**config.mk**
```make
export PLATFORM = ihp-sg13g2
export DESIGN_NAME = redmule_tile_ctrl
export DESIGN_NICKNAME = d
export VERILOG_FILES = /design/src/rtl/redmule_tile_ctrl.sv
export SDC_FILE = /design/constraint.sdc
export NUM_CORES = 1
export LEC_CHECK = 0
export BUFFER_PORTS_ARGS = -buffer_cell sg13g2_buf_2
export CAP_MARGIN = 20
export CORE_MARGIN = 25
export CORE_UTILIZATION = 51
export CTS_BUF_LIST = sg13g2_buf_16
export CTS_CLUSTER_SIZE = 8
export DETAILED_ROUTE_END_ITERATION = 7
export PLACE_DENSITY = 0.7
export SKIP_CTS_REPAIR_TIMING = 1
export SLEW_MARGIN = 40
export SYNTH_ARGS = -nofsm -noshare
export SYNTH_HDL_FRONTEND = slang
export SYNTH_SLANG_ARGS = --single-unit
```
**constraint.sdc**
```tcl
create_clock -name clk_i -period 2 [get_ports clk_i]
set_input_delay 0.1 -clock clk_i [delete_from_list [all_inputs] [get_ports clk_i]]
set_output_delay 0.1 -clock clk_i [all_outputs]
set_load 0.005 [all_outputs]
```
**src/rtl/redmule_tile_ctrl.sv**
```systemverilog
// RedMulE tile controller: sequences one GEMM job (first load, W-row streaming,
// optional Y preload, Z buffering and Z stores) and counts busy cycles.
module redmule_tile_ctrl #(
  parameter int unsigned Height      = 4,
  parameter int unsigned Width       = 8,
  parameter int unsigned NumPipeRegs = 3,
  parameter int unsigned CntWidth    = 16
) (
  input  logic                clk_i,
  input  logic                rst_i,
  input  logic                clear_i,
  input  logic                start_i,
  input  logic                acc_mode_i,
  input  logic [CntWidth-1:0] w_iters_i,
  input  logic [CntWidth-1:0] tot_stores_i,
  input  logic                w_loaded_i,
  input  logic                y_loaded_i,
  input  logic                reg_enable_i,
  input  logic                zbuf_full_i,
  input  logic                zbuf_empty_i,
  output logic                busy_o,
  output logic                done_o,
  output logic                cfg_err_o,
  output logic                first_load_o,
  output logic                y_preload_o,
  output logic                storing_o,
  output logic                finished_o,
  output logic                sched_rst_o,
  output logic                flush_o,
  output logic                accumulate_o,
  output logic                w_shift_o,
  output logic                z_fill_o,
  output logic                z_buffer_clk_en_o,
  output logic [31:0]         cycles_o
);

  localparam int unsigned Tile      = (NumPipeRegs + 1) * Height;
  localparam int unsigned CompWidth = $clog2(Height) + 1;

  // An illegal geometry turns every start into a configuration error.
  localparam bit GeomOk = (Height >= 2) && (Height <= 32) && (Width >= 1) && (Tile >= Height);

  localparam logic [CompWidth-1:0] CompWrap  = CompWidth'(Height - 1);
  localparam logic [CompWidth-1:0] CompDrain = CompWidth'(Height - 2);

  typedef enum logic [2:0] {
    StIdle, StStarting, StPreload, StComputing, StBuffering, StStoring, StFinished
  } state_e;

  state_e                state_q;
  logic [CntWidth-1:0]   row_cnt_q;
  logic [CompWidth-1:0]  comp_cnt_q;
  logic [CntWidth-1:0]   store_cnt_q;
  logic [CntWidth-1:0]   w_iters_q;
  logic [CntWidth-1:0]   tot_stores_q;
  logic                  acc_mode_q;
  logic                  acc_q;
  logic                  last_row_q;
  logic                  cfg_err_q;
  logic [31:0]           cycles_q;
  logic                  comp_en;
  logic                  last_store;

  // Compute counter only runs once enough W rows are in flight to fill the array.
  assign comp_en    = (row_cnt_q >= CntWidth'(Height)) || (row_cnt_q >= w_iters_q);
  assign last_store = (store_cnt_q == tot_stores_q - 1'b1);

  // Job sequencing, row/compute/store counters and sticky config error.
  always_ff @(posedge clk_i) begin
    if (rst_i || clear_i) begin
      state_q      <= StIdle;
      row_cnt_q    <= '0;
      comp_cnt_q   <= '0;
      store_cnt_q  <= '0;
      w_iters_q    <= '0;
      tot_stores_q <= '0;
      acc_mode_q   <= 1'b0;
      acc_q        <= 1'b0;
      last_row_q   <= 1'b0;
      cfg_err_q    <= 1'b0;
    end else begin
      // Loads are counted in any active state; later assignments below override.
      if (w_loaded_i && (state_q != StIdle) && (state_q != StFinished)) begin
        row_cnt_q <= row_cnt_q + 1'b1;
      end
      unique case (state_q)
        StIdle: begin
          if (start_i) begin
            w_iters_q    <= w_iters_i;
            tot_stores_q <= tot_stores_i;
            acc_mode_q   <= acc_mode_i;
            if ((w_iters_i == '0) || (tot_stores_i == '0) || !GeomOk) begin
              cfg_err_q <= 1'b1;
              state_q   <= StFinished;
            end else begin
              cfg_err_q <= 1'b0;
              state_q   <= StStarting;
            end
          end
        end
        StStarting: begin
          if (w_loaded_i) state_q <= acc_mode_q ? StPreload : StComputing;
        end
        StPreload: begin
          if (y_loaded_i) begin
            acc_q   <= 1'b1;
            state_q <= StComputing;
          end
        end
        StComputing: begin
          if (row_cnt_q == w_iters_q) last_row_q <= 1'b1;
          if (last_row_q && (comp_cnt_q == CompDrain) && reg_enable_i) begin
            // The load seen on this cycle is the first row of the next pass.
            row_cnt_q  <= CntWidth'(1);
            comp_cnt_q <= '0;
            acc_q      <= 1'b0;
            state_q    <= StBuffering;
          end else if (!last_row_q && (comp_cnt_q == CompWrap)) begin
            acc_q      <= 1'b1;
            comp_cnt_q <= '0;
          end else if (comp_en && reg_enable_i) begin
            comp_cnt_q <= comp_cnt_q + 1'b1;
          end
        end
        StBuffering: begin
          last_row_q <= 1'b0;
          if (zbuf_full_i) begin
            acc_q   <= 1'b1;
            state_q <= StStoring;
          end
        end
        StStoring: begin
          if (zbuf_empty_i) begin
            if (last_store) begin
              state_q <= StFinished;
            end else begin
              store_cnt_q <= store_cnt_q + 1'b1;
              state_q     <= acc_mode_q ? StPreload : StComputing;
            end
          end
        end
        StFinished: begin
          row_cnt_q   <= '0;
          comp_cnt_q  <= '0;
          store_cnt_q <= '0;
          acc_q       <= 1'b0;
          last_row_q  <= 1'b0;
          state_q     <= StIdle;
        end
        default: state_q <= StIdle;
      endcase
    end
  end

  // Busy-cycle counter: restarts on an accepted start, saturates, holds when idle.
  always_ff @(posedge clk_i) begin
    if (rst_i || clear_i) begin
      cycles_q <= '0;
    end else if ((state_q == StIdle) && start_i) begin
      cycles_q <= '0;
    end else if (busy_o && (cycles_q != '1)) begin
      cycles_q <= cycles_q + 32'd1;
    end
  end

  // Output decode from the current state.
  always_comb begin
    busy_o            = (state_q != StIdle) && (state_q != StFinished);
    w_shift_o         = !((state_q == StIdle) || (state_q == StStarting) ||
                          (state_q == StPreload));
    done_o            = 1'b0;
    first_load_o      = 1'b0;
    y_preload_o       = 1'b0;
    storing_o         = 1'b0;
    finished_o        = 1'b0;
    sched_rst_o       = 1'b0;
    flush_o           = 1'b0;
    z_fill_o          = 1'b0;
    // Keep the Z buffer clocked while a clear flushes it.
    z_buffer_clk_en_o = clear_i;
    unique case (state_q)
      StStarting:  first_load_o = 1'b1;
      StPreload:   y_preload_o  = 1'b1;
      StBuffering: begin
        z_buffer_clk_en_o = 1'b1;
        z_fill_o          = reg_enable_i;
      end
      StStoring: begin
        storing_o  = 1'b1;
        finished_o = zbuf_empty_i && last_store;
      end
      StFinished: begin
        done_o      = 1'b1;
        flush_o     = 1'b1;
        sched_rst_o = 1'b1;
        finished_o  = 1'b1;
      end
      default: ;
    endcase
  end

  assign accumulate_o = acc_q;
  assign cfg_err_o    = cfg_err_q;
  assign cycles_o     = cycles_q;

endmodule
```
==> impl_results.md, run 1 <==
* Hold Path Class: primary input to register
* Initial Util at 52.09%
* Clock Path Buffers at 2
* CP endpoint: finished_o
* Vias at 5360
* H-tree depth at 4
* Max VDD drop at 5.789 mV
* # Taps at 0
* Sequential area share after synthesis at 45.44%
* Area occupied by multi-input gates at 5628 µm²
* Hold Vio Cnt, Final at 0
* Avg WL per Cell at 23.00 µm
* Post-synth top cells: nand2_1, dfrbpq_1, nor2_1, a21oi_1, xor2_1
* Max_slew headroom at 76.87%
* Top-count cell post-synth: nand2_1
* Startpoint types: register
* Min Clock Period, post-route at 1802 ps
* Synth area leader: dfrbpq_1
* RSZ-0062 raised after global routing: no
* Drt initial violations at 397
* Max-cap violations at 0
* Boundary Pins at 87
* Largest net degree at the start of global routing at 17
* Clock slew at reported path FFs at 30 ps
* R2R Setup Slk at 220 ps
* Slew Viols, Final at 0
* Root buffer cell: buf_16
* Core area at 21940 µm²
* Post-Synthesis Cells at 743
* First-pass GRT wire length at 34570 µm
* CP max FO at 6
* R2r worst-path depth at 8
* Max-fanout violation count at 1
* Vias/cell at 5.654
* Failing checks: max-fanout violations
* Die Y at 199.7 µm
* Layout Nets at 986
* Critical path class: register to output pin
* CTS Buf Count at 17
* TNS Setup at 0 ps
* CP Capture Type: output pin
* Total power at 5023 µW
* PnR worst setup slack at 198.3 ps
* FF-to-FF End: store_cnt_q[10]
* Final design utilization at 61.95%
* GR Overflow Total at 0
* CTS tree: built
* DR pass1 iterations at 5
* Post-synthesis register bit count at 106
* Synth top area share at 45.44%
* Layout cell share with drive strength beyond 1 at 12.24%
* Layout Area Growth over Synthesis at 18.93%
* Drt total wl at 21810 µm
* # port buffers at 86
* Syn_area_per_cell at 15.38 µm²
* Die area at 39870 µm²
* Die width at 199.7 µm
* Final ANT Viol Nets at 0
* LEAKAGE at 0.5857 µW
* Hpwl dp at 17880 µm
* Top FF cell, synth: dfrbpq_1
* Total GRT Usage at 7.515%
* Clock skew at 4.964 ps
* Worst setup startpoint: tot_stores_q[0]
* Metal2 wire length at 11370 µm
* Synthesized area at 11430 µm²
* FF/Latch Area at 5193 µm²
* Pre-CTS WS at 247.9 ps
* RD Place Congestion at 0.5236
* Critical Path AT at 1700 ps
* Num rows at 39
* Max Fclk at 555.0 MHz
* Run status: complete, but fails checks
* Ys Warns at 1
* Reg2reg start: tot_stores_q[0]
* Final setup fails at 0
* Worst Hold Margin at 57.47 ps
* Pwr per Cell Area at 369.6 nW/µm²
* Clock Latency Late Sink at 220 ps
* Synth cell types at 34
* Top cells by area, synth: dfrbpq_1, nand2_1, xor2_1
* DRC viols at 0
* CTS Sinks at 106
* N_diodes at 0
* Metal4 wire length at 517 µm
* Slew @ Worst Pin at 579.9 ps
* WP data required at 1900 ps
* Vias in the first global route at 5494
* # fillers at 1165
* Fin crit share at 90.08%
* Initial antenna violation count at 0
* Metal3 wire len at 9913 µm
[worst max-delay path, stage by stage, from the launching register on]
cell	delay, ps
dfrbpq_1	220
nor4_2	250
and4_2	260
nand4_1	100
a22oi_1	140
nand4_1	110
buf_2	120
o21ai_1	100
and2_1	110
buf_2	80
[power breakdown]
part / total [µW] / switching (µW) / internal [µW]
sequential: 2920 / 16.4 / 2900
combinational: 253 / 157 / 95.8
clock: 1850 / 616 / 1230
total: 5020 / 789 / 4230
[state kept, by name (all words and copies together) (netlist names)]
| signal | cells |
|---|---|
| cycles_o | 32 |
| row_cnt_q | 16 |
| store_cnt_q | 16 |
| tot_stores_q | 16 |
| w_iters_q | 16 |
| comp_cnt_q | 3 |
| state_q | 3 |
| acc_mode_q | 1 |
| accumulate_o | 1 |
| cfg_err_o | 1 |
| last_row_q | 1 |
[cell families (layout without fill, tap and decap cells)]
| logic type | Yosys count | count (layout) | synth area share, % |
|---|---|---|---|
| xor gates and xnor gates | 68 | 68 | 8.638 |
| and+or+nand+nor | 378 | 378 | 29.20 |
| other | 1 | 106 | 0.06351 |
| muxes | 16 | 16 | 2.541 |
| buffers and inverters | 71 | 171 | 5.240 |
| DFF | 106 | 106 | 45.44 |
| AOI/OAI and AO/OA | 103 | 103 | 8.875 |
[final cells by class]
| type | count | area share [%] |
|---|---|---|
| clock buffers | 17 | 5.674 |
| clock inverters | 6 | 0.2403 |
| inverters | 20 | 0.8011 |
| multi-input cells | 565 | 41.42 |
| flip-flops and latches | 106 | 38.21 |
| tie cells | 106 | 5.661 |
| repair buffers | 128 | 7.997 |
[layer usage]
metal   GRT usage [%]  vias up  part of all wire, %
Metal1              -     2880                    -
Metal2          18.46     2375                   52
Metal3          12.20      101                   45
Metal4        0.07863        4                  2.4
Metal5              0        -                0.028
[layout by cell type, fill, tap and decap left out, types with 26 or more instances in the layout]
cell type,instances
inv_1,26
buf_1,41
o21ai_1,26
nand2_1,116
xor2_1,54
nor2_1,85
tiehi,106
nand3_1,27
a21oi_1,57
dfrbpq_1,106
buf_2,87
[worst min path at each step]
| stage | to | start | slack (ps) | cells past startpoint |
|---|---|---|---|---|
| 2_1_floorplan | acc_mode_q | acc_mode_i | 210 | 2 |
| 3_3_place_gp | w_iters_q[10] | w_iters_i[10] | 280 | 3 |
| 3_5_place_dp | tot_stores_q[15] | tot_stores_i[15] | 280 | 3 |
| 4_1_cts | tot_stores_q[15] | tot_stores_i[15] | 30 | 3 |
| 5_1_grt | w_iters_q[6] | w_iters_i[6] | 50 | 3 |
| 6_report | tot_stores_q[15] | tot_stores_i[15] | 60 | 3 |
[stage by stage]
step	std cells	area [µm²]
after CTS	946	13570
after floorplan	848	12190
after detailed placement	923	12770
after global placement	923	12770
after global routing	948	13590
final	948	13590
Note: power is estimated with default switching activity, not from simulation.
==> run 2: changes to the inputs <==
--- a/config.mk
+++ b/config.mk
@@ -13,6 +13,7 @@
 export CTS_CLUSTER_SIZE = 8
 export DETAILED_ROUTE_END_ITERATION = 7
 export PLACE_DENSITY = 0.7
+export RECOVER_POWER = 100
 export SKIP_CTS_REPAIR_TIMING = 1
 export SLEW_MARGIN = 40
 export SYNTH_ARGS = -nofsm -noshare
==> run 2 against run 1 <==
Against the previous run:
- the flow still finishes with violations (max-fanout violations)
- final area down 0.89%
- first-iteration DRC count decreased by 11%
- critical path type unchanged
- non-clock buffer count unchanged
- clock skew barely moved
- total power about the same
- count of clock-buffer cells in the layout did not move
- combinational power is essentially flat
- critical endpoint unchanged
- core utilization down 0.55 points
- cell count stayed put
- sequential share of layout area grew 0.34 points
==> impl_results.md, run 2 (synthesis gave the netlist of run 1 again) <==
* Layout cell share with drive strength beyond 1 at 6.962% (-5.3 points)
* CP max FO at 6 (unchanged)
* CTS Buf Count at 17 (unchanged)
* P_sw at 789.2 µW (about the same)
* Max VDD drop at 5.804 mV (+0.26%)
* Metal2 wire length at 11430 µm (+0.50%)
* Die width at 199.7 µm (unchanged)
* Fin crit share at 90.37% (+0.28 points)
* Die area at 39870 µm² (unchanged)
* Max_slew headroom at 76.45% (-0.42 points)
* Metal4 wire length at 441 µm (-15%)
* Area of placed instances at 12770 µm² (unchanged)
* Slew @ Worst Pin at 590.5 ps (+10.59 ps)
* Boundary Pins at 87 (unchanged)
* Sw frac at 15.72% (about the same)
* Failing checks: max-fanout violations
* Final ANT Viol Nets at 0 (unchanged)
* Critical path class: register to output pin
* WP data required at 1900 ps (about the same)
* Run status: complete, but fails checks
* # fillers at 1199 (+2.9%)
* Total GRT Usage at 7.515% (unchanged)
* CP Capture Type: output pin
* Most frequent cells in the layout: nand2_1, dfrbpq_1, tiehi
* Max reg flops at 32 (unchanged)
* Die Y at 199.7 µm (unchanged)
* N_diodes at 0 (unchanged)
* Vias at 5355 (-0.093%)
* Hold Path Class: primary input to register
* Hold Vio Cnt, Final at 0 (unchanged)
* Num rows at 39 (unchanged)
* Pwr per Cell Area at 372.9 nW/µm² (+0.87%)
* Drt total wl at 21830 µm (+0.12%)
* Internal at 4232 µW (about the same)
* Critical Path AT at 1710 ps (about the same)
* Layout Nets at 986 (unchanged)
* Min Clock Period, post-route at 1807 ps (+5.669 ps)
* Vias/cell at 5.649 (about the same)
* Max-fanout violation count at 1 (unchanged)
* CTS Sinks at 106 (unchanged)
* H-tree depth at 4 (unchanged)
* Final setup fails at 0 (unchanged)
* Root buffer cell: buf_16
* Worst-path cell with the longest stage delay: nor4_2
* Clock Latency Late Sink at 220 ps (about the same)
* Final Cell Area at 13470 µm² (-0.89%)
* Metal3 wire len at 9966 µm (+0.53%)
* Slew Viols, Final at 0 (unchanged)
* Clock Path Buffers at 2 (unchanged)
* CTS tree: built
* GR Overflow Total at 0 (unchanged)
* Flop pwr share at 58.1% (about the same)
* RSZ-0062 raised after global routing: no
* Avg WL per Cell at 23.03 µm (+0.12%)
* DR pass1 iterations at 4 (-1)
* DRC viols at 0 (unchanged)
* Max-cap violations at 0 (unchanged)
* # port buffers at 86 (unchanged)
* Gate power share at 5.0% (about the same)
* Initial antenna violation count at 0 (unchanged)
* Clock power frac at 36.9% (about the same)
* Layout Area Growth over Synthesis at 17.86%
* # Taps at 0 (unchanged)
* Core area at 21940 µm² (unchanged)
* Largest net degree at the start of global routing at 17 (unchanged)
* Clock skew at 4.795 ps (-0.1694 ps)
* Initial Util at 52.09% (unchanged)
* First-pass GRT wire length at 34570 µm (unchanged)
* Most common cell after layout, fill and taps aside: nand2_1
* Worst path max stage delay at 250 ps (about the same)
* TNS Setup at 0 ps (unchanged)
* Drt initial violations at 353 (-11%)
* Startpoint types: register
* Clock slew at reported path FFs at 30 ps (about the same)
* CP Cell Sequence: nor4_2, and4_1, nand4_1, a22oi_1, nand4_1, buf_2, o21ai_1, and2_1, buf_2
* Hpwl dp at 17880 µm (unchanged)
* Worst Hold Margin at 56.80 ps (-0.6684 ps)
* RD Place Congestion at 0.5236 (unchanged)
* LEAKAGE at 0.5850 µW (-0.12%)
* Vias in the first global route at 5494 (unchanged)
* Max Fclk at 553.3 MHz (-0.31%)
-- run 2: final cells by class --
cell class	count	area (µm²)	area share, %
clock buffer	17	771.1	5.725
clock inverter	6	32.66	0.2425
inverter	20	108.9	0.8083
multi-input combinational	565	5587	41.48
sequential	106	5193	38.56
tie	106	769.3	5.712
timing repair buffer	128	1007	7.477
-- run 2: path summary, 6_finish.rpt --
kind	start	to	slack (ps)	cells past startpoint
setup / recovery	tot_stores_q[0]	finished_o	190	9
hold / removal	tot_stores_i[15]	tot_stores_q[15]	60	3
setup reg to reg	tot_stores_q[0]	store_cnt_q[10]	240	8
hold reg to reg	cycles_o[18]	cycles_o[18]	310	2
-- run 2: power by group through the flow --
stage               sequential, µW  combinational [µW]  clock, µW
floorplan                     2940                 169          0
global placement              2940                 242          0
detailed placement            2940                 248          0
CTS                           2920                 249       1890
global route                  2920                 286       1960
finish                        2920                 251       1850
-- run 2: routing by layer --
metal	track usage, %	vias to the layer above	share of wire, %
Metal4	0.07863	0	2.0
Metal2	18.46	2383	52
Metal1	-	2884	-
Metal3	12.20	88	46
Metal5	0	-	0
-- run 2: worst max-delay path: cells and delay by family, from the launching register on --
kind | cells | cell delay, ps
DFF | 1 | 220
and+or+nand+nor | 5 | 820
AOI/OAI and AO/OA | 2 | 240
buffers and inverters | 2 | 190
-- run 2: through the flow --
step,util [%],worst slack (ps),instances,power (µW)
floorplan,-,513.2,848,3105
CTS,61.88,43.38,946,5055
detailed placement,58.21,247.9,923,3192
finish,61.40,192.6,948,5022
global route,61.40,14.71,948,5168
global placement,58.21,308.1,923,3185
==> run 3: changes to the inputs <==
--- a/config.mk
+++ b/config.mk
@@ -12,6 +12,7 @@
 export CTS_BUF_LIST = sg13g2_buf_16
 export CTS_CLUSTER_SIZE = 8
 export DETAILED_ROUTE_END_ITERATION = 7
+export GPL_TIMING_DRIVEN = 0
 export PLACE_DENSITY = 0.7
 export RECOVER_POWER = 100
 export SKIP_CTS_REPAIR_TIMING = 1
==> run 3 against run 2 <==
Against the previous run:
- the flow still finishes with violations (max-fanout violations)
- sequential power about the same
- worst setup slack worse by 55 ps
- critical path depth grew 1
- routed wire length grew 7.0%
- core utilization rose by 2.0 points
- critical path type is now register to register
- largest power group unchanged
==> impl_results.md, run 3 (synthesis gave the netlist of run 1 again) <==
* Final setup fails at 0 (unchanged)
* Min Clock Period, post-route at 1862 ps (+55.03 ps)
* Vias/cell at 5.659 (+0.18%)
* CP Capture Type: register
* Most common cell after layout, fill and taps aside: nand2_1
* Num rows at 39 (unchanged)
* CTS Buf Count at 17 (unchanged)
* Avg WL per Cell at 23.72 µm (+3.0%)
* Clock power frac at 36.6% (-0.3 points)
* Slew Viols, Final at 0 (unchanged)
* First-pass GRT wire length at 37100 µm (+7.3%)
* Pwr per Cell Area at 362.1 nW/µm² (-2.9%)
* CTS tree: built
* DR top layer: Metal5
* Root buffer cell: buf_16
* DR pass1 iterations at 5 (+1)
* Slew @ Worst Pin at 379.6 ps (-210.8 ps)
* FF/Latch Area at 5193 µm² (unchanged)
* Final ANT Viol Nets at 0 (unchanged)
* H-tree depth at 4 (unchanged)
* Hold depth at 3 (unchanged)
* R2r worst-path depth at 10 (+2)
* Hold Vio Cnt, Final at 0 (unchanged)
* # port buffers at 86 (unchanged)
* Max-cap violations at 0 (unchanged)
* LEAKAGE at 0.5556 µW (-5.0%)
* N_diodes at 0 (unchanged)
* Initial Util at 52.09% (unchanged)
* Final Non-Filler Cells at 985 (+3.9%)
* CTS Sinks at 106 (unchanged)
* Largest net degree at the start of global routing at 17 (unchanged)
* Max_slew headroom at 84.86% (+8.4 points)
* Drt total wl at 23360 µm (+7.0%)
* Flop pwr share at 58.0% (about the same)
* Critical path class: register to register
* Area occupied by multi-input gates at 5637 µm² (+0.91%)
* Initial antenna violation count at 0 (unchanged)
* Hpwl dp at 19030 µm (+6.4%)
* Final design utilization at 63.37% (+2.0 points)
* Metal2 wire length at 12430 µm (+8.8%)
* Total GRT Usage at 8.037% (+0.52 points)
* Gate power share at 5.4% (+0.4 points)
* R2R Setup Slk at 140 ps (-100 ps)
* Max reg flops at 32 (unchanged)
* Fin crit share at 93.12% (+2.8 points)
* Max-fanout violation count at 1 (unchanged)
* Drt initial violations at 334 (-5.4%)
* Startpoint types: register
* Die area at 39870 µm² (unchanged)
* Vias in the first global route at 5743 (+4.5%)
* Critical Path AT at 1950 ps (+240 ps)
* Die width at 199.7 µm (unchanged)
* Core area at 21940 µm² (unchanged)
* Total power at 5034 µW (+0.24%)
* Layout Nets at 1023 (+3.8%)
* RD Place Congestion at 0.5310 (+1.4%)
* Layout cell share with drive strength beyond 1 at 9.442% (+2.5 points)
* Clock skew at 6.071 ps (+1.277 ps)
* CP max FO at 8 (+2)
* Clock Latency Late Sink at 220 ps (about the same)
* # fillers at 1206 (+0.58%)
* Clock Path Buffers at 2 (unchanged)
* Pre-CTS WS at -27.69 ps (-275.6 ps)
* Boundary Pins at 87 (unchanged)
* Most frequent cells in the layout: nand2_1, dfrbpq_1, tiehi
* Max Fclk at 536.9 MHz (-3.0%)
* Metal4 wire length at 675 µm (+53%)
* Failing checks: max-fanout violations
* DRC viols at 0 (unchanged)
* Internal at 4240 µW (+0.19%)
* Max VDD drop at 6.077 mV (+4.7%)
* Sw frac at 15.76% (+0.045 points)
* Hold Path Class: primary input to register
* Area of placed instances at 13140 µm² (+2.9%)
* DP Cell Count at 958 (+3.8%)
* # Taps at 0 (unchanged)
* Run status: complete, but fails checks
* P_sw at 793.4 µW (+0.53%)
* Die Y at 199.7 µm (unchanged)
* Clock slew at reported path FFs at 30 ps (about the same)
* PnR worst setup slack at 137.6 ps (-55.03 ps)
* GR Overflow Total at 0 (unchanged)
* Vias at 5574 (+4.1%)
* Final Cell Area at 13900 µm² (+3.2%)
* Metal3 wire len at 10230 µm (+2.7%)
* WP data required at 2090 ps (+190 ps)
* Layout Area Growth over Synthesis at 21.66%
run 3: cell count changes in the layout (fill, tap and decap cells not counted), sizes merged:
cell / previous run / this run
buf: 145 / 182
run 3: stage by stage:
step           TNS (ps)  hold slack (ps)
3_3_place_gp          0            278.3
5_1_grt          -108.3            49.34
6_report              0            56.37
2_1_floorplan         0            205.8
4_1_cts          -49.61            36.30
3_5_place_dp     -55.68            280.9
run 3: routing by layer:
metal | vias to the layer above | track usage [%]
Metal1 | 2973 | -
Metal2 | 2467 | 19.92
Metal3 | 128 | 12.82
Metal4 | 6 | 0.2022
Metal5 | - | 0
run 3: cell type report:
class                      count  share of cell area [%]
buffer                        51                   3.406
timing repair buffer         114                   6.591
clock buffer                  17                   5.547
clock inverter                 6                  0.2349
tie                          106                   5.534
sequential                   106                   37.35
inverter                      20                  0.7831
multi-input combinational    565                   40.55
run 3: power by group through the flow:
stage               Clock [µW]  Combinational [µW]  Sequential, µW
finish                    1840                 271            2920
detailed placement           0                 265            2940
global route              1950                 307            2920
CTS                       1880                 266            2920
global placement             0                 247            2940
floorplan                    0                 169            2940
run 3: worst max-delay path, cell delays in order, from the launching register on:
cell      delay, ps
dfrbpq_1        230
nor4_2          260
and4_2          280
nand4_1         100
a22oi_1         140
and4_1          210
buf_8           100
buf_8            70
buf_1           160
o21ai_1         110
a21oi_1          80
run 3: path summary, 6_finish.rpt:
path                         from             end
setup reg to reg  tot_stores_q[1]  store_cnt_q[6]
hold reg to reg      cycles_o[18]    cycles_o[18]
hold / removal      w_iters_i[14]   w_iters_q[14]
setup / recovery  tot_stores_q[1]  store_cnt_q[6]
